File: config.mk
export PLATFORM = ihp-sg13g2
export DESIGN_NAME = serial_adder_flat
export DESIGN_NICKNAME = d
export VERILOG_FILES = /design/src/rtl/serial_adder_pkg.sv /design/src/rtl/serial_adder_if.sv /design/src/rtl/adder_digit.sv /design/src/rtl/serial_adder.sv /design/src/flat_wrapper.sv
export SDC_FILE = /design/constraint.sdc
export NUM_CORES = 1
export LEC_CHECK = 0
export BUFFER_PORTS_ARGS = -buffer_cell sg13g2_buf_2
export CAP_MARGIN = 0
export CORE_AREA = 35 35 120 123
export CTS_CLUSTER_SIZE = 5
export DETAILED_ROUTE_END_ITERATION = 6
export DIE_AREA = 0 0 155 158
export GPL_ROUTABILITY_DRIVEN = 1
export HOLD_SLACK_MARGIN = 0.08
export PLACE_DENSITY = 0.8
export SLEW_MARGIN = 20
export SYNTH_ARGS = -nofsm -noshare
export SYNTH_HDL_FRONTEND = slang
export SYNTH_HIERARCHICAL = 1
export SYNTH_SLANG_ARGS = --single-unit
File: constraint.sdc
create_clock -name clk -period 2.11 [get_ports clk]
set_clock_uncertainty 0.05 [all_clocks]
set_input_delay 0.3165 -clock clk [delete_from_list [all_inputs] [get_ports clk]]
set_output_delay 0.3165 -clock clk [all_outputs]
set_load 0.03 [all_outputs]
File: src/rtl/serial_adder_pkg.sv
// serial_adder_pkg: shared state type and sizing helpers for the serial adder
package serial_adder_pkg;
  typedef enum logic [1:0] {IDLE, RUN, DONE} state_t;
  function automatic int calc_n(int width, int digit);
    return width / digit;
  endfunction
  function automatic int calc_cw(int width, int digit);
    int n = calc_n(width, digit);
    return n > 1 ? $clog2(n) : 1;
  endfunction
endpackage

File: src/rtl/serial_adder_if.sv
// serial_adder_if: start/done handshake, operands and result of the serial adder
interface serial_adder_if #(parameter int WIDTH = 8);
  logic             start;
  logic             cin;
  logic [WIDTH-1:0] a;
  logic [WIDTH-1:0] b;
  logic             ready;
  logic             busy;
  logic             done;
  logic [WIDTH-1:0] sum;
  logic             cout;
  modport master(output start, a, b, cin, input ready, busy, done, sum, cout);
  modport slave(input start, a, b, cin, output ready, busy, done, sum, cout);
endinterface

File: src/rtl/adder_digit.sv
// adder_digit: combinational DIGIT-bit ripple adder built from full-adder cells
module adder_digit #(parameter int DIGIT = 1) (
  input  logic [DIGIT-1:0] x,
  input  logic [DIGIT-1:0] y,
  input  logic             ci,
  output logic [DIGIT-1:0] s,
  output logic             co
);
  logic c;
  always_comb begin
    s = '0;
    c = ci;
    for (int i = 0; i < DIGIT; i++) begin
      s[i] = x[i] ^ y[i] ^ c;
      c    = (x[i] & y[i]) | (c & (x[i] ^ y[i]));
    end
    co = c;
  end
endmodule

File: src/rtl/serial_adder.sv
// serial_adder: multi-cycle a+b+cin, DIGIT bits per clock, LSB first
module serial_adder
  import serial_adder_pkg::*;
#(
  parameter int WIDTH = 8,
  parameter int DIGIT = 1
) (
  input logic          clk,
  input logic          rst,
  serial_adder_if.slave bus
);
  localparam int N  = calc_n(WIDTH, DIGIT);
  localparam int CW = calc_cw(WIDTH, DIGIT);
  if (WIDTH < 1 || DIGIT < 1 || WIDTH % DIGIT != 0) begin : g_bad_param
    $error("serial_adder: DIGIT must divide WIDTH");
  end
  state_t           state_q, state_d;
  logic [WIDTH-1:0] a_q, a_d, b_q, b_d, ps_q, ps_d, sum_q, sum_d;
  logic             c_q, c_d, cout_q, cout_d, done_q, done_d;
  logic [CW-1:0]    cnt_q, cnt_d;
  logic [DIGIT-1:0] s;
  logic             co, go, run, last;
  adder_digit #(.DIGIT(DIGIT)) u_digit (
    .x (a_q[DIGIT-1:0]),
    .y (b_q[DIGIT-1:0]),
    .ci(c_q),
    .s (s),
    .co(co)
  );
  always_comb begin
    go      = state_q == IDLE && bus.start;
    run     = state_q == RUN;
    last    = cnt_q == CW'(N - 1);
    state_d = go ? RUN : run ? (last ? DONE : RUN) : IDLE;
    a_d     = go ? bus.a : run ? a_q >> DIGIT : a_q;
    b_d     = go ? bus.b : run ? b_q >> DIGIT : b_q;
    c_d     = go ? bus.cin : run ? co : c_q;
    cnt_d   = go ? '0 : run ? cnt_q + CW'(1) : cnt_q;
    // each new digit enters at the top so the LSB digit lands at bit 0 after N shifts
    ps_d    = go ? '0 : run ? WIDTH'({s, ps_q} >> DIGIT) : ps_q;
    sum_d   = run && last ? ps_d : sum_q;
    cout_d  = run && last ? co : cout_q;
    done_d  = run && last;
  end
  always_ff @(posedge clk) begin
    if (rst) begin
      state_q <= IDLE;
      a_q     <= '0;
      b_q     <= '0;
      c_q     <= 1'b0;
      cnt_q   <= '0;
      ps_q    <= '0;
      sum_q   <= '0;
      cout_q  <= 1'b0;
      done_q  <= 1'b0;
    end else begin
      state_q <= state_d;
      a_q     <= a_d;
      b_q     <= b_d;
      c_q     <= c_d;
      cnt_q   <= cnt_d;
      ps_q    <= ps_d;
      sum_q   <= sum_d;
      cout_q  <= cout_d;
      done_q  <= done_d;
    end
  end
  assign bus.ready = state_q == IDLE;
  assign bus.busy  = state_q != IDLE;
  assign bus.done  = done_q;
  assign bus.sum   = sum_q;
  assign bus.cout  = cout_q;
endmodule

File: src/flat_wrapper.sv
// flat-port wrapper written by rule: the top's interface ports become plain ports
module serial_adder_flat import serial_adder_pkg::*;
#(
  parameter int WIDTH = 8,
  parameter int DIGIT = 1
)
  (clk, rst, bus_start, bus_a, bus_b, bus_cin, bus_ready, bus_busy, bus_done, bus_sum, bus_cout);
  serial_adder_if #(.WIDTH(WIDTH)) bus_i ();
  input logic clk;
  input logic rst;
  input wire logic [$bits(bus_i.start)-1:0] bus_start;
  input wire logic [$bits(bus_i.a)-1:0] bus_a;
  input wire logic [$bits(bus_i.b)-1:0] bus_b;
  input wire logic [$bits(bus_i.cin)-1:0] bus_cin;
  output wire logic [$bits(bus_i.ready)-1:0] bus_ready;
  output wire logic [$bits(bus_i.busy)-1:0] bus_busy;
  output wire logic [$bits(bus_i.done)-1:0] bus_done;
  output wire logic [$bits(bus_i.sum)-1:0] bus_sum;
  output wire logic [$bits(bus_i.cout)-1:0] bus_cout;
  assign bus_i.start = bus_start;
  assign bus_i.a = bus_a;
  assign bus_i.b = bus_b;
  assign bus_i.cin = bus_cin;
  assign bus_ready = bus_i.ready;
  assign bus_busy = bus_i.busy;
  assign bus_done = bus_i.done;
  assign bus_sum = bus_i.sum;
  assign bus_cout = bus_i.cout;
  serial_adder #(.WIDTH(WIDTH), .DIGIT(DIGIT)) u_core (.clk(clk), .rst(rst), .bus(bus_i));
endmodule
==> flow_results.org, run 1 <==
** Outcome
- Result of the run :: finished, final reports clean

** Worst hold path
- Cell depth of the worst hold path :: 2
- In this run the worst hold path is classified as in -> reg.

** CTS
- Post-CTS Setup Inserts :: 0
- Clock Sinks :: 39
- The clock passes through at most 2 buffers.
- Counting the buffers created by CTS gives 9.
- For this design, the CTS-stage hold fixing added 0 buffers.
- In this run the clock root is driven by a buf_4.
- Clock-pin slew was measured on the worst setup and hold paths at 40 ps.
- Clk Latency, worst-skew pair :: 220 ps
- CTS built an H-tree with a depth of 3.
- CTS tree :: done
- Number of instances resized during post-cts repair :: 0

** Synthesis
- Post-synthesis cell type with the largest combined area :: dfrbpq_1
- Each instance of the synthesized netlist takes up on average ~17 um2.
- Summing every instance area after synthesis gives 3430 um2.
- The most common cell in the synthesized netlist is nand2_1.
- Biggest area contributors in the synthesized netlist :: dfrbpq_1 56%, nand2_1 10%, a21oi_1 6.9%, a221oi_1 6.3%, inv_1 2.7%
- The Yosys step of the flow raised 5 warnings.
- Synthesis produced 200 cells.
- Counting instances in the post-synthesis netlist gives the leading cell types as 49 x nand2_1, 39 x dfrbpq_1, 26 x a21oi_1, 17 x inv_1, 15 x a221oi_1.
- Post-synthesis cell type count :: 21
- The share of synthesized area in the top cell type comes to 0.556.
- Number of register bits inferred by synthesis :: 39
- Among all flip-flop cells after synthesis, the most frequent one is dfrbpq_1.
- For this run, the register share of the synthesized area comes to 0.556.

** STA
- Final critical delay including setup and external delays :: approximately 1400 ps
- Worst-margin pin slew :: 284 ps
- The max-slew violation total from the final report is 0.
- Number of max-fanout violations in the final report :: 0
- Fmax :: 724 MHz
- Setup slack on the critical path of the routed design comes to around 730 ps.
- In the final timing run, aggregate negative setup slack is 0 ps.
- The worst pin sits at a relative slew slack of 0.887.
- The number of endpoints with negative hold slack in the final report came to 0.
- Setup repair after global routing left no endpoint under its margin.
- Final setup viols :: 0
- Final period util :: 0.655

** Power and ir drop
- The analysis attributes to cell leakage a power of 203 nW.
- VDD sags by at most 2040 uV.
- Of the total power, the share spent switching nets is 0.158.
- The share of total power dissipated in sequential elements is 0.715.
- For this design the total switching power over the nets is 232 uW.
- P per Cell Area :: 364 nW/um2
- Internal power summed over all cells :: 1.24 mW
- After layout, the design draws a total of 1.47 mW.
- Of the total power, combinational logic draws 0.074.
- Clock share of power :: 0.211

** Floorplanning
- Tap cells :: 0
- Width of the die :: 155 um
- Cell Rows :: 22
- Measured along the y axis, the die boundary spans around 160 um.
- The floorplan step defined a die boundary enclosing 24500 um2.
- The initial utilization of the core area, before any placement, comes to 0.486.
- Boundary Pins :: 32
- In this run the standard cell core region covers 7070 um2.

** Worst setup path
- The largest individual stage delay along the critical path comes from the cell and2_1.
- Endpoint kind of the worst setup timing path :: register
- Reg2Reg Setup Slack :: ~730 ps
- Worst setup endpoint :: u_core/a_q[5]
- CP Launch Type :: register
- Arrival time at the worst endpoint :: approximately 1400 ps
- CP Cell Sequence :: buf_1 -> nor2_2 -> and2_1 -> buf_1 -> buf_1 -> a21oi_2 -> a221oi_1
- The setup path with the least slack is of type reg -> reg.
- The critical path starts at u_core/state_q[0].
- Reg2reg path depth :: 7
- Highest cell delay on the worst timing path :: 200 ps
- Of all nets on the critical path, the largest fanout is 8.
- Top cell by count, worst path :: buf_1
- Launch instance of the worst register-to-register path :: u_core/state_q[0]
- For the worst setup path, the data required time is between 2000 and 2500 ps.
- The endpoint identified for the worst register-to-register timing path is u_core/a_q[5].

** Global route
- Number of global-route vias before repair :: 1508
- The total overflow left after global routing is 0.
- The initial antenna violation count came to 0.
- The first global-routing pass estimated 8.95 mm of wire.
- Pin count of the biggest net entering global routing :: 9
- For this run, the total global-route usage over all layers was measured as 0.0322.

** Placed design
- Summed over all nets, the half-perimeter wirelength after detailed placement is 4.62 mm.
- Routability-driven placement finished with a final weighted congestion of 0.474.
- Number of buffer cells added on primary ports :: 31
- The placed instances occupy a cell area of between 3000 and 4000 um2.
- Post-placement cell count :: 271
- Before CTS, the worst setup slack after placement is 727 ps.

** Route
- Total vias in the final route :: 1449
- The detail route stage leaves a number of antenna-violating nets equal to 0.
- The detailed router finished its first iteration with roughly 100 violations.
- Summed over all layers, the routed wires come to 5.66 mm.
- Detailed-route wire length per cell :: a little over 20 um
- For this run, design rule violations remaining after detail routing come to 0.
- Via count normalized by instance count :: 5.16
- Before antenna repair, the detailed router went through 4 iterations.

** Finish
- Fill cell total of the finished layout :: 398
- The finished layout holds 281 standard cells, fillers aside.
- From synthesis to final layout, the design area changed by 17.4%.
- Number of nets in the layout :: around 300
- Once layout is done, the placed cells without fillers occupy roughly 4000 um2.
- The number of antenna diodes in the final layout is 0.
- Share of cells above drive strength 1 :: 0.171

** Run
- Across the run, the number of max-cap violations was 0.
[layer usage]
metal | track usage | vias up | wire, um
Metal1 | - | 821 | -
Metal2 | 0.0892 | 624 | 3360
Metal3 | 0.0449 | 4 | 2280
Metal4 | 0 | 0 | 21
Metal5 | 0 | - | 0
[cell families (layout without fill, tap and decap cells)]
kind of cell	Yosys count	in the layout	share of synthesized area
AOI/OAI and AO/OA	51	51	0.168
other	1	39	0.00211
xor gates and xnor gates	5	5	0.0211
and+or+nand+nor	73	73	0.164
buffers and inverters	31	74	0.0882
DFF	39	39	0.556
[power groups by stage]
| stage | Combinational, mW | Sequential [mW] | Clock (mW) |
|---|---|---|---|
| after floorplan | 0.0935 | 1.06 | 0 |
| after global placement | 0.107 | 1.06 | 0 |
| after detailed placement | 0.108 | 1.06 | 0 |
| after CTS | 0.109 | 1.05 | 0.324 |
| after global routing | 0.124 | 1.05 | 0.349 |
| final | 0.109 | 1.05 | 0.310 |
[critical path, delay by kind of cell, from the launching register on]
family          cells  cell delay, ps
compound gates      2             190
buf+inv             3             520
flops               1             180
simple gates        2             310
[flip-flops by register name, indices dropped and copies added (netlist names)]
register and flops:
u_core/a_q 8, u_core/b_q 8, u_core/bus.cout 1, u_core/bus.done 1, u_core/bus.sum 8, u_core/c_q 1, u_core/cnt_q 3, u_core/ps_q 7
u_core/state_q 2
[worst min path at each step]
stage	from	to	slack (ps)
final	rst	u_core/bus.sum[5]	210
after global routing	bus_a[3]	u_core/a_q[3]	210
after CTS	bus_b[7]	u_core/b_q[7]	210
after detailed placement	u_core/ps_q[1]	u_core/bus.sum[0]	240
after floorplan	u_core/ps_q[1]	u_core/bus.sum[0]	220
after global placement	u_core/bus.sum[4]	u_core/bus.sum[4]	240
[stage by stage]
stage           util  hold WS, ps
2_1_floorplan      -          223
3_3_place_gp   0.552          236
3_5_place_dp   0.552          242
4_1_cts        0.571          210
5_1_grt        0.571          208
6_report       0.571          215
[cell type report]
class | instances | area (um2) | area share
inverter | 17 | 92.5 | 0.0229
clock inverter | 1 | 5.44 | 0.00135
tie | 39 | 283 | 0.0702
timing repair buffer | 47 | 397 | 0.0985
sequential | 39 | 1910 | 0.474
multi-input combinational | 129 | 1210 | 0.301
clock buffer | 9 | 131 | 0.0324
[cells in the final DEF (no fill, tap or decap)]
cell type  count
a21oi_1       26
inv_1         18
a21oi_2        6
nand2b_1       9
nand3_1        4
a221oi_1      15
xnor2_1        3
nor2b_1        1
buf_1         16
nor2_2         2
nor2_1         7
buf_4          9
nand2_1       49
buf_2         31
and2_1         1
tiehi         39
dfrbpq_1      39
o21ai_1        4
xor2_1         2
Note: power is estimated with default switching activity, not from simulation.
==> run 2, diff against run 1 <==
- clock period: 2.11 -> 1.41 ns (I/O delays scaled with it)
==> run 2 against run 1 <==
Effect of this change:
- wire length grew 7.1%
- global-route usage increased by 0.25 points
- via count rose by 4.0%
- clock power grew 51%
- combinational power up 55%
- non-clock buffer count grew 4
- cell count up 1.4%
- worst setup slack worse by 460 ps
- utilization rose by 0.54 points
- flip-flop and latch count is the same
- sequential share of layout area fell by 0.44 points
- largest power group unchanged
==> flow_results.org, run 2 (synthesis gave the netlist of run 1 again) <==
** CTS
- In this run, CTS created clock tree buffers numbering 9.
- Post-CTS timing repair inserted 0 buffers for setup.
- The clock passes through at most 2 buffers.
- CTS HTree Levels :: 3
- The tree built by TritonCTS fans out to 39 sinks.
- TritonCTS built the clock tree.
- Clock-pin slew was measured on the worst setup and hold paths at 40 ps.
- Number of instances resized during post-cts repair :: 0
- Clock latency on the worst-skew pair, taken at its later pin, is 220 ps.
- Clock tree root buffer cell :: buf_4

** Route
- Post-route DRC violation count :: 0
- The detailed router finished its first iteration with around 110 violations.
- The routed layout has between 1.5k and 2k vias.
- Via count normalized by instance count :: 5.29
- Detailed Route WL :: 6.07 mm
- Detailed-route wire length per cell :: 21.3 um
- Once detail routing completed, the nets flagged for antenna violations numbered 0.
- Before antenna repair, the detailed router went through 4 iterations.

** Placed design
- At the end of routability-driven placement, the weighted congestion stood at ~0.48.
- In this run the tool buffered the top-level ports with 31 buffer cells.
- Once detailed placement completed, the half-perimeter wirelength came to roughly 5 mm.

** Global route
- The initial antenna violation count is 0.
- The via count of the first global-routing pass came to 1561.
- Global routing finished with a remaining overflow of 0.
- Total global-route track usage :: 0.0348
- Entering global routing, the biggest net connects 9 pins.
- Global-route wire length before repair :: 9.39 mm

** Floorplanning
- The design received a total of 0 well taps at floorplan.
- Cell Rows :: 22
- The core region is 7070 um2.
- Boundary Pins :: 32
- Starting density of the core :: 0.486
- Width of the die :: 155 um
- The floorplan step defined a die boundary enclosing around 24000 um2.
- The die is 158 um tall.

** Worst setup path
- Launch instance of the worst register-to-register path :: u_core/state_q[0]
- Crit path max-delay family :: buffers and inverters
- Logic depth of the worst path, buffers included :: 5
- Reg2reg path depth :: 5
- The critical path contains buffers and inverters numbering 2 combined.
- Highest cell delay on the worst timing path :: approximately 230 ps
- Startpoint of the most critical setup path :: u_core/state_q[0]
- Endpoint kind of the worst setup timing path :: register
- Largest fanout on the critical path :: 6
- In this design, the critical path's most frequently occurring cell is buf_1.
- The worst setup path is launched from a register.
- The setup path with the least slack is of type reg -> reg.
- CP Cell Sequence :: nor2b_1 -> buf_1 -> buf_1 -> nand2_1 -> a21oi_1
- Arrival time at the worst endpoint :: 1180 ps
- For the worst setup path, the data required time is 1450 ps.
- The slowest stage of the critical path belongs to the cell nor2b_1.

** Finish
- At the end of the flow the core is filled with cells to 0.576.
- Share of cells above drive strength 1 :: 0.168
- Number of nets in the layout :: just over 300
- The area growth from synthesis to layout is 18.5%.
- Most used cells in the layout excluding fill and tap cells :: 49 x nand2_1, 39 x dfrbpq_1, 39 x tiehi, 31 x buf_2, 26 x a21oi_1
- Most common cell after layout, fill and taps aside :: nand2_1
- Register area :: 1910 um2
- Summing all multi-input logic gate instances after layout gives 1210 um2.
- The repair_antennas step left the layout with diodes totalling 0.
- Fill cells in the final layout number 387.

** STA
- The smallest clock period supported by the final layout is computed as 1140 ps.
- Number of max-fanout violations in the final report :: 0
- Final period util :: 0.811
- Final Hold Violating Endpoints :: 0
- Fmax :: 875 MHz
- The max-slew violation total from the final report is 0.
- Worst-margin pin slew :: 209 ps
- Adding up every negative setup slack in the final design gives 0 ps.
- Rel. slew slack :: 0.917
- Final setup viols :: 0
- RSZ-0062 raised after global routing :: false

** Run
- The tool flagged a number of max-cap violations equal to 0.

** Worst hold path
- In this run the most critical hold path is launched from bus_a[7].
- Classification of the worst-slack hold path :: in -> reg
- The worst hold path was traced through 3 stages.

** Power and ir drop
- The completed layout was analyzed and its total power is 2.21 mW.
- For this design the ratio of total power to cell area is 543 nW/um2.
- IR drop worst, VDD :: 5230 uV
- In this run the static leakage power is around 200 nW.

** Outcome
- Result of the run :: finished, final reports clean
run 2: path summary, 6_finish.rpt:
| path | to | slack [ps] |
|---|---|---|
| setup reg to reg | u_core/ps_q[5] | 270 |
| hold reg to reg | u_core/bus.sum[1] | 250 |
| hold / removal | u_core/a_q[7] | 120 |
| setup / recovery | u_core/ps_q[5] | 270 |
run 2: stage by stage:
| stage | area, um2 | hold WS [ps] | std cells | setup slack (ps) |
|---|---|---|---|---|
| final | 4070 | 117 | 285 | 267 |
| after detailed placement | 3920 | 243 | 274 | 278 |
| after floorplan | 3710 | 223 | 238 | 381 |
| after CTS | 4070 | 111 | 285 | 252 |
| after global routing | 4070 | 108 | 285 | 157 |
| after global placement | 3920 | 238 | 274 | 293 |
run 2: where the power goes:
part	internal [mW]	switching (mW)	total [mW]
logic	0.0667	0.103	0.169
registers	1.55	0.0209	1.57
clock network	0.236	0.232	0.468
run 2: area by class of cell:
class / instances / share of cell area
Sequential cell: 39 / 0.469
Multi-Input combinational cell: 129 / 0.298
Timing Repair Buffer: 51 / 0.107
Tie cell: 39 / 0.0695
Clock buffer: 9 / 0.0321
Inverter: 17 / 0.0227
Clock inverter: 1 / 0.00134
run 2: per-layer routing:
metal   wire, um  track usage
Metal2      3560       0.0938
Metal3      2410       0.0504
Metal4        90            0
Metal5         0            0
run 2: timing repair:
item | 4_1_cts | 5_1_grt
hold buffers | 1 | 0
endpoints found under the hold margin | 1 | 0
endpoints found under the setup margin | 0 | 0
run 2: tightest hold or removal path: stages:
cell and delay, ps:
buf_2 60, nand2_1 30, a21oi_1 50
==> run 3, diff against run 2 <==
- ABC_AREA: not set -> 1
- CORE_AREA: 35 35 120 123 -> 35 35 124 127
- DIE_AREA: 0 0 155 158 -> 0 0 159 162
- PLACE_DENSITY: 0.8 -> 0.82
- clock period: 1.41 -> 1 ns (I/O delays scaled with it)
==> run 3 against run 2 <==
Effect of this change:
- sequential share of layout area shrank 8.2 points
- register-to-register slack lost 240 ps
- critical endpoint is now bus_busy
- synthesized cell count grew 31%
- cell count grew 32%
- power grew 48%
- wire length grew 29%
- worst setup slack lost 240 ps
- flip-flop and latch count is the same
- utilization grew 6.4 points
- non-clock buffer count grew 29
- highest routed layer unchanged
- critical path depth is the same
==> flow_results.org, run 3 <==
** Placed design
- Post-Place Cell Area :: 4400 um2
- Gpl congestion :: 0.478
- Input and output buffers added on the ports amount to 31.
- Detailed placement HPWL :: between 5 and 6 mm

** CTS
- Clock Sinks :: 39
- Clock tree root buffer cell :: buf_4
- Clock transition time at the flip-flop clock pins of the worst setup and hold paths :: ~40 ps
- CTS built an H-tree with a depth of 3.
- CTS tree :: done
- Clk Latency, worst-skew pair :: ~230 ps
- Max Root-Sink Buffers :: 2
- The number of clock buffers added by TritonCTS is 9.

** Synthesis
- Of the synthesized area, sequential elements account for 0.513.
- Biggest area contributors in the synthesized netlist :: dfrbpq_1 51%, nand2_1 13%, nand3_1 8.5%, a21oi_1 7.1%, nor2_1 3.9%
- Most used standard cell by instance count after synthesis :: nand2_1
- The cell count after synthesis came out at around 260.
- Yosys warning total :: 5
- Top flip-flop cell by instance count after synthesis :: dfrbpq_1
- Post-synthesis cell type with the largest combined area :: dfrbpq_1
- Top cell types by occurrence after synthesis :: 69 x nand2_1, 39 x dfrbpq_1, 35 x nand3_1, 29 x a21oi_1, 23 x inv_1
- Mean Syn Cell Area :: around 14 um2
- The synthesized netlist occupies a cell area of 3730 um2.
- Counting distinct cell types in the post-synthesis netlist gives 19.
- Of the post-synthesis cell area, the dominant cell type holds 0.513.
- Number of register bits inferred by synthesis :: 39

** STA
- Final setup viols :: 0
- At the pin with the least slew margin, the transition time is 155 ps.
- Number of max-fanout violations in the final report :: 0
- Timing would allow up to 1030 MHz.
- Of the available clock period, the critical path in the final layout requires 0.972.
- Final hold slack :: 149 ps
- Setup repair after global routing could not meet its margin everywhere.
- Final critical delay including setup and external delays :: 972 ps
- Measured against its own limit, the worst slew margin works out to 0.938.
- The number of endpoints with negative hold slack in the final report came to 0.
- The max-slew violation total from the final report came to 0.

** Finish
- Share of cells above drive strength 1 :: 0.219
- Number of nets in the layout :: slightly below 400
- Layout-stage area growth over the synthesis result :: 32.6%
- Final design utilization :: 0.640
- In the layout the commonest cells are 67 x nand2_1, 44 x buf_2, 39 x tiehi, 36 x dfrbpq_1, 35 x nand3_1.
- Fill cell total of the finished layout :: 417
- Most common cell after layout, fill and taps aside :: nand2_1
- Number of antenna repair diodes :: 0
- Summing all non-filler instances in the final layout gives an area of 4940 um2.

** Floorplanning
- Width of the die :: 159 um
- Starting density of the core :: 0.483
- Cell Rows :: 23
- Tap cells :: 0
- The die covers between 20000 and 30000 um2.
- Die Y :: roughly 160 um
- In this run the count of I/O pins placed on the die edge is 32.
- The floorplan step defined a core boundary enclosing 7720 um2.

** Global route
- GR Overflow Total :: 0
- Antenna violations before repair :: 0
- Global-route wire length before repair :: 11.7 mm
- The via count of the first global-routing pass is 1892.
- For this run, the total global-route usage over all layers was measured as 0.0398.
- Entering global routing, the biggest net connects 9 pins.

** Outcome
- The run finished with clean final reports.

** Route
- In the routed design, unresolved DRC markers number 0.
- Antenna violation net count after detailed routing :: 0
- After detailed routing, the average wire length per cell comes to 20.9 um.
- Total vias in the final route :: 1943
- Summed over all layers, the routed wires come to 7.82 mm.
- Via count normalized by instance count :: 5.18
- The first TritonRoute pass finished after 4 iterations.
- 1st-iter DRT viols :: 82

** Worst setup path
- CP Launch Type :: register
- The critical path is of the reg -> out type.
- Largest fanout on the critical path :: 3
- STA classifies the critical path endpoint as an output pin.
- Arrival time at the worst endpoint :: around 770 ps
- The number of cells on the worst reg-to-reg path is 8.
- At the worst endpoint, the required time is 800 ps.

** Power and ir drop
- IR drop worst, VDD :: 4210 uV
- P per Cell Area :: 662 nW/um2
- Post-route total power :: 3.27 mW
- For this design the static power due to leakage is 198 nW.

** Worst hold path
- Classification of the worst-slack hold path :: in -> reg
- Cell depth of the worst hold path :: 5

** Run
- Across the run, the number of max-cap violations was 0.
-- run 3: changes by cell type after synthesis, moves of 6 or more --
cell,before,now
a221oi_1,15,0
nand2_1,49,69
nor2_1,7,20
inv_1,17,23
nand3_1,4,35
nor2b_1,1,11
a21oi_2,6,0
-- run 3: path summary, 6_finish.rpt --
path,from,end,slack [ps]
min reg2reg,u_core/ps_q[6],u_core/ps_q[6],250
min,bus_a[0],u_core/a_q[0],150
max,u_core/state_q[1],bus_busy,30
max reg2reg,u_core/state_q[0],u_core/bus.sum[2],30
-- run 3: final cells by class --
| class | instances | area, um2 | area share |
|---|---|---|---|
| timing repair buffer | 80 | 918 | 0.186 |
| clock buffer | 9 | 131 | 0.0264 |
| inverter | 24 | 151 | 0.0305 |
| clock inverter | 1 | 5.44 | 0.00110 |
| sequential | 39 | 1920 | 0.388 |
| tie | 39 | 283 | 0.0573 |
| multi-input combinational | 183 | 1540 | 0.311 |
-- run 3: what timing repair did --
item | 4_1_cts | 5_1_grt
setup buffers | 7 | 7
pin swaps | 1 | 4
endpoints found under the setup margin | 5 | 36
hold buffers | 3 | 0
endpoints found under the hold margin | 7 | 0
gates resized for setup | 14 | 35
-- run 3: cell families (layout without fill, tap and decap cells) --
family,count (synthesis),after routing,share of synthesized area
other,1,39,0.00195
XOR/XNOR,1,1,0.00389
buffers and inverters,39,114,0.0789
flip-flops,39,39,0.513
AO/OA/AOI/OAI,33,33,0.0803
AND/OR/NAND/NOR,149,149,0.322
-- run 3: metrics by stage --
| stage | cells | TNS, ps | setup slack [ps] |
|---|---|---|---|
| global route | 375 | -147 | -19.7 |
| detailed placement | 350 | 0 | 14.4 |
| global placement | 350 | 0 | 58.4 |
| floorplan | 300 | 0 | 91.7 |
| CTS | 370 | 0 | 2.72 |
| finish | 375 | 0 | 28.0 |
-- run 3: routing by layer --
layer   up-vias  GRT usage  wire length, um
Metal3       52     0.0570             3020
Metal5        -          0                0
Metal2      840      0.108             4600
Metal4        0          0              208
Metal1     1051          -                -
-- run 3: power breakdown --
part           internal [mW]  total (mW)  switching (mW)
registers               2.18        2.21          0.0251
clock network          0.333       0.680           0.347
logic                  0.187       0.385           0.198
-- run 3: critical path, stage by stage (launching register included) --
cell,delay [ps]
dfrbpq_2,200
nor2_2,90
buf_8,100
buf_16,70
inv_8,20
buf_16,70
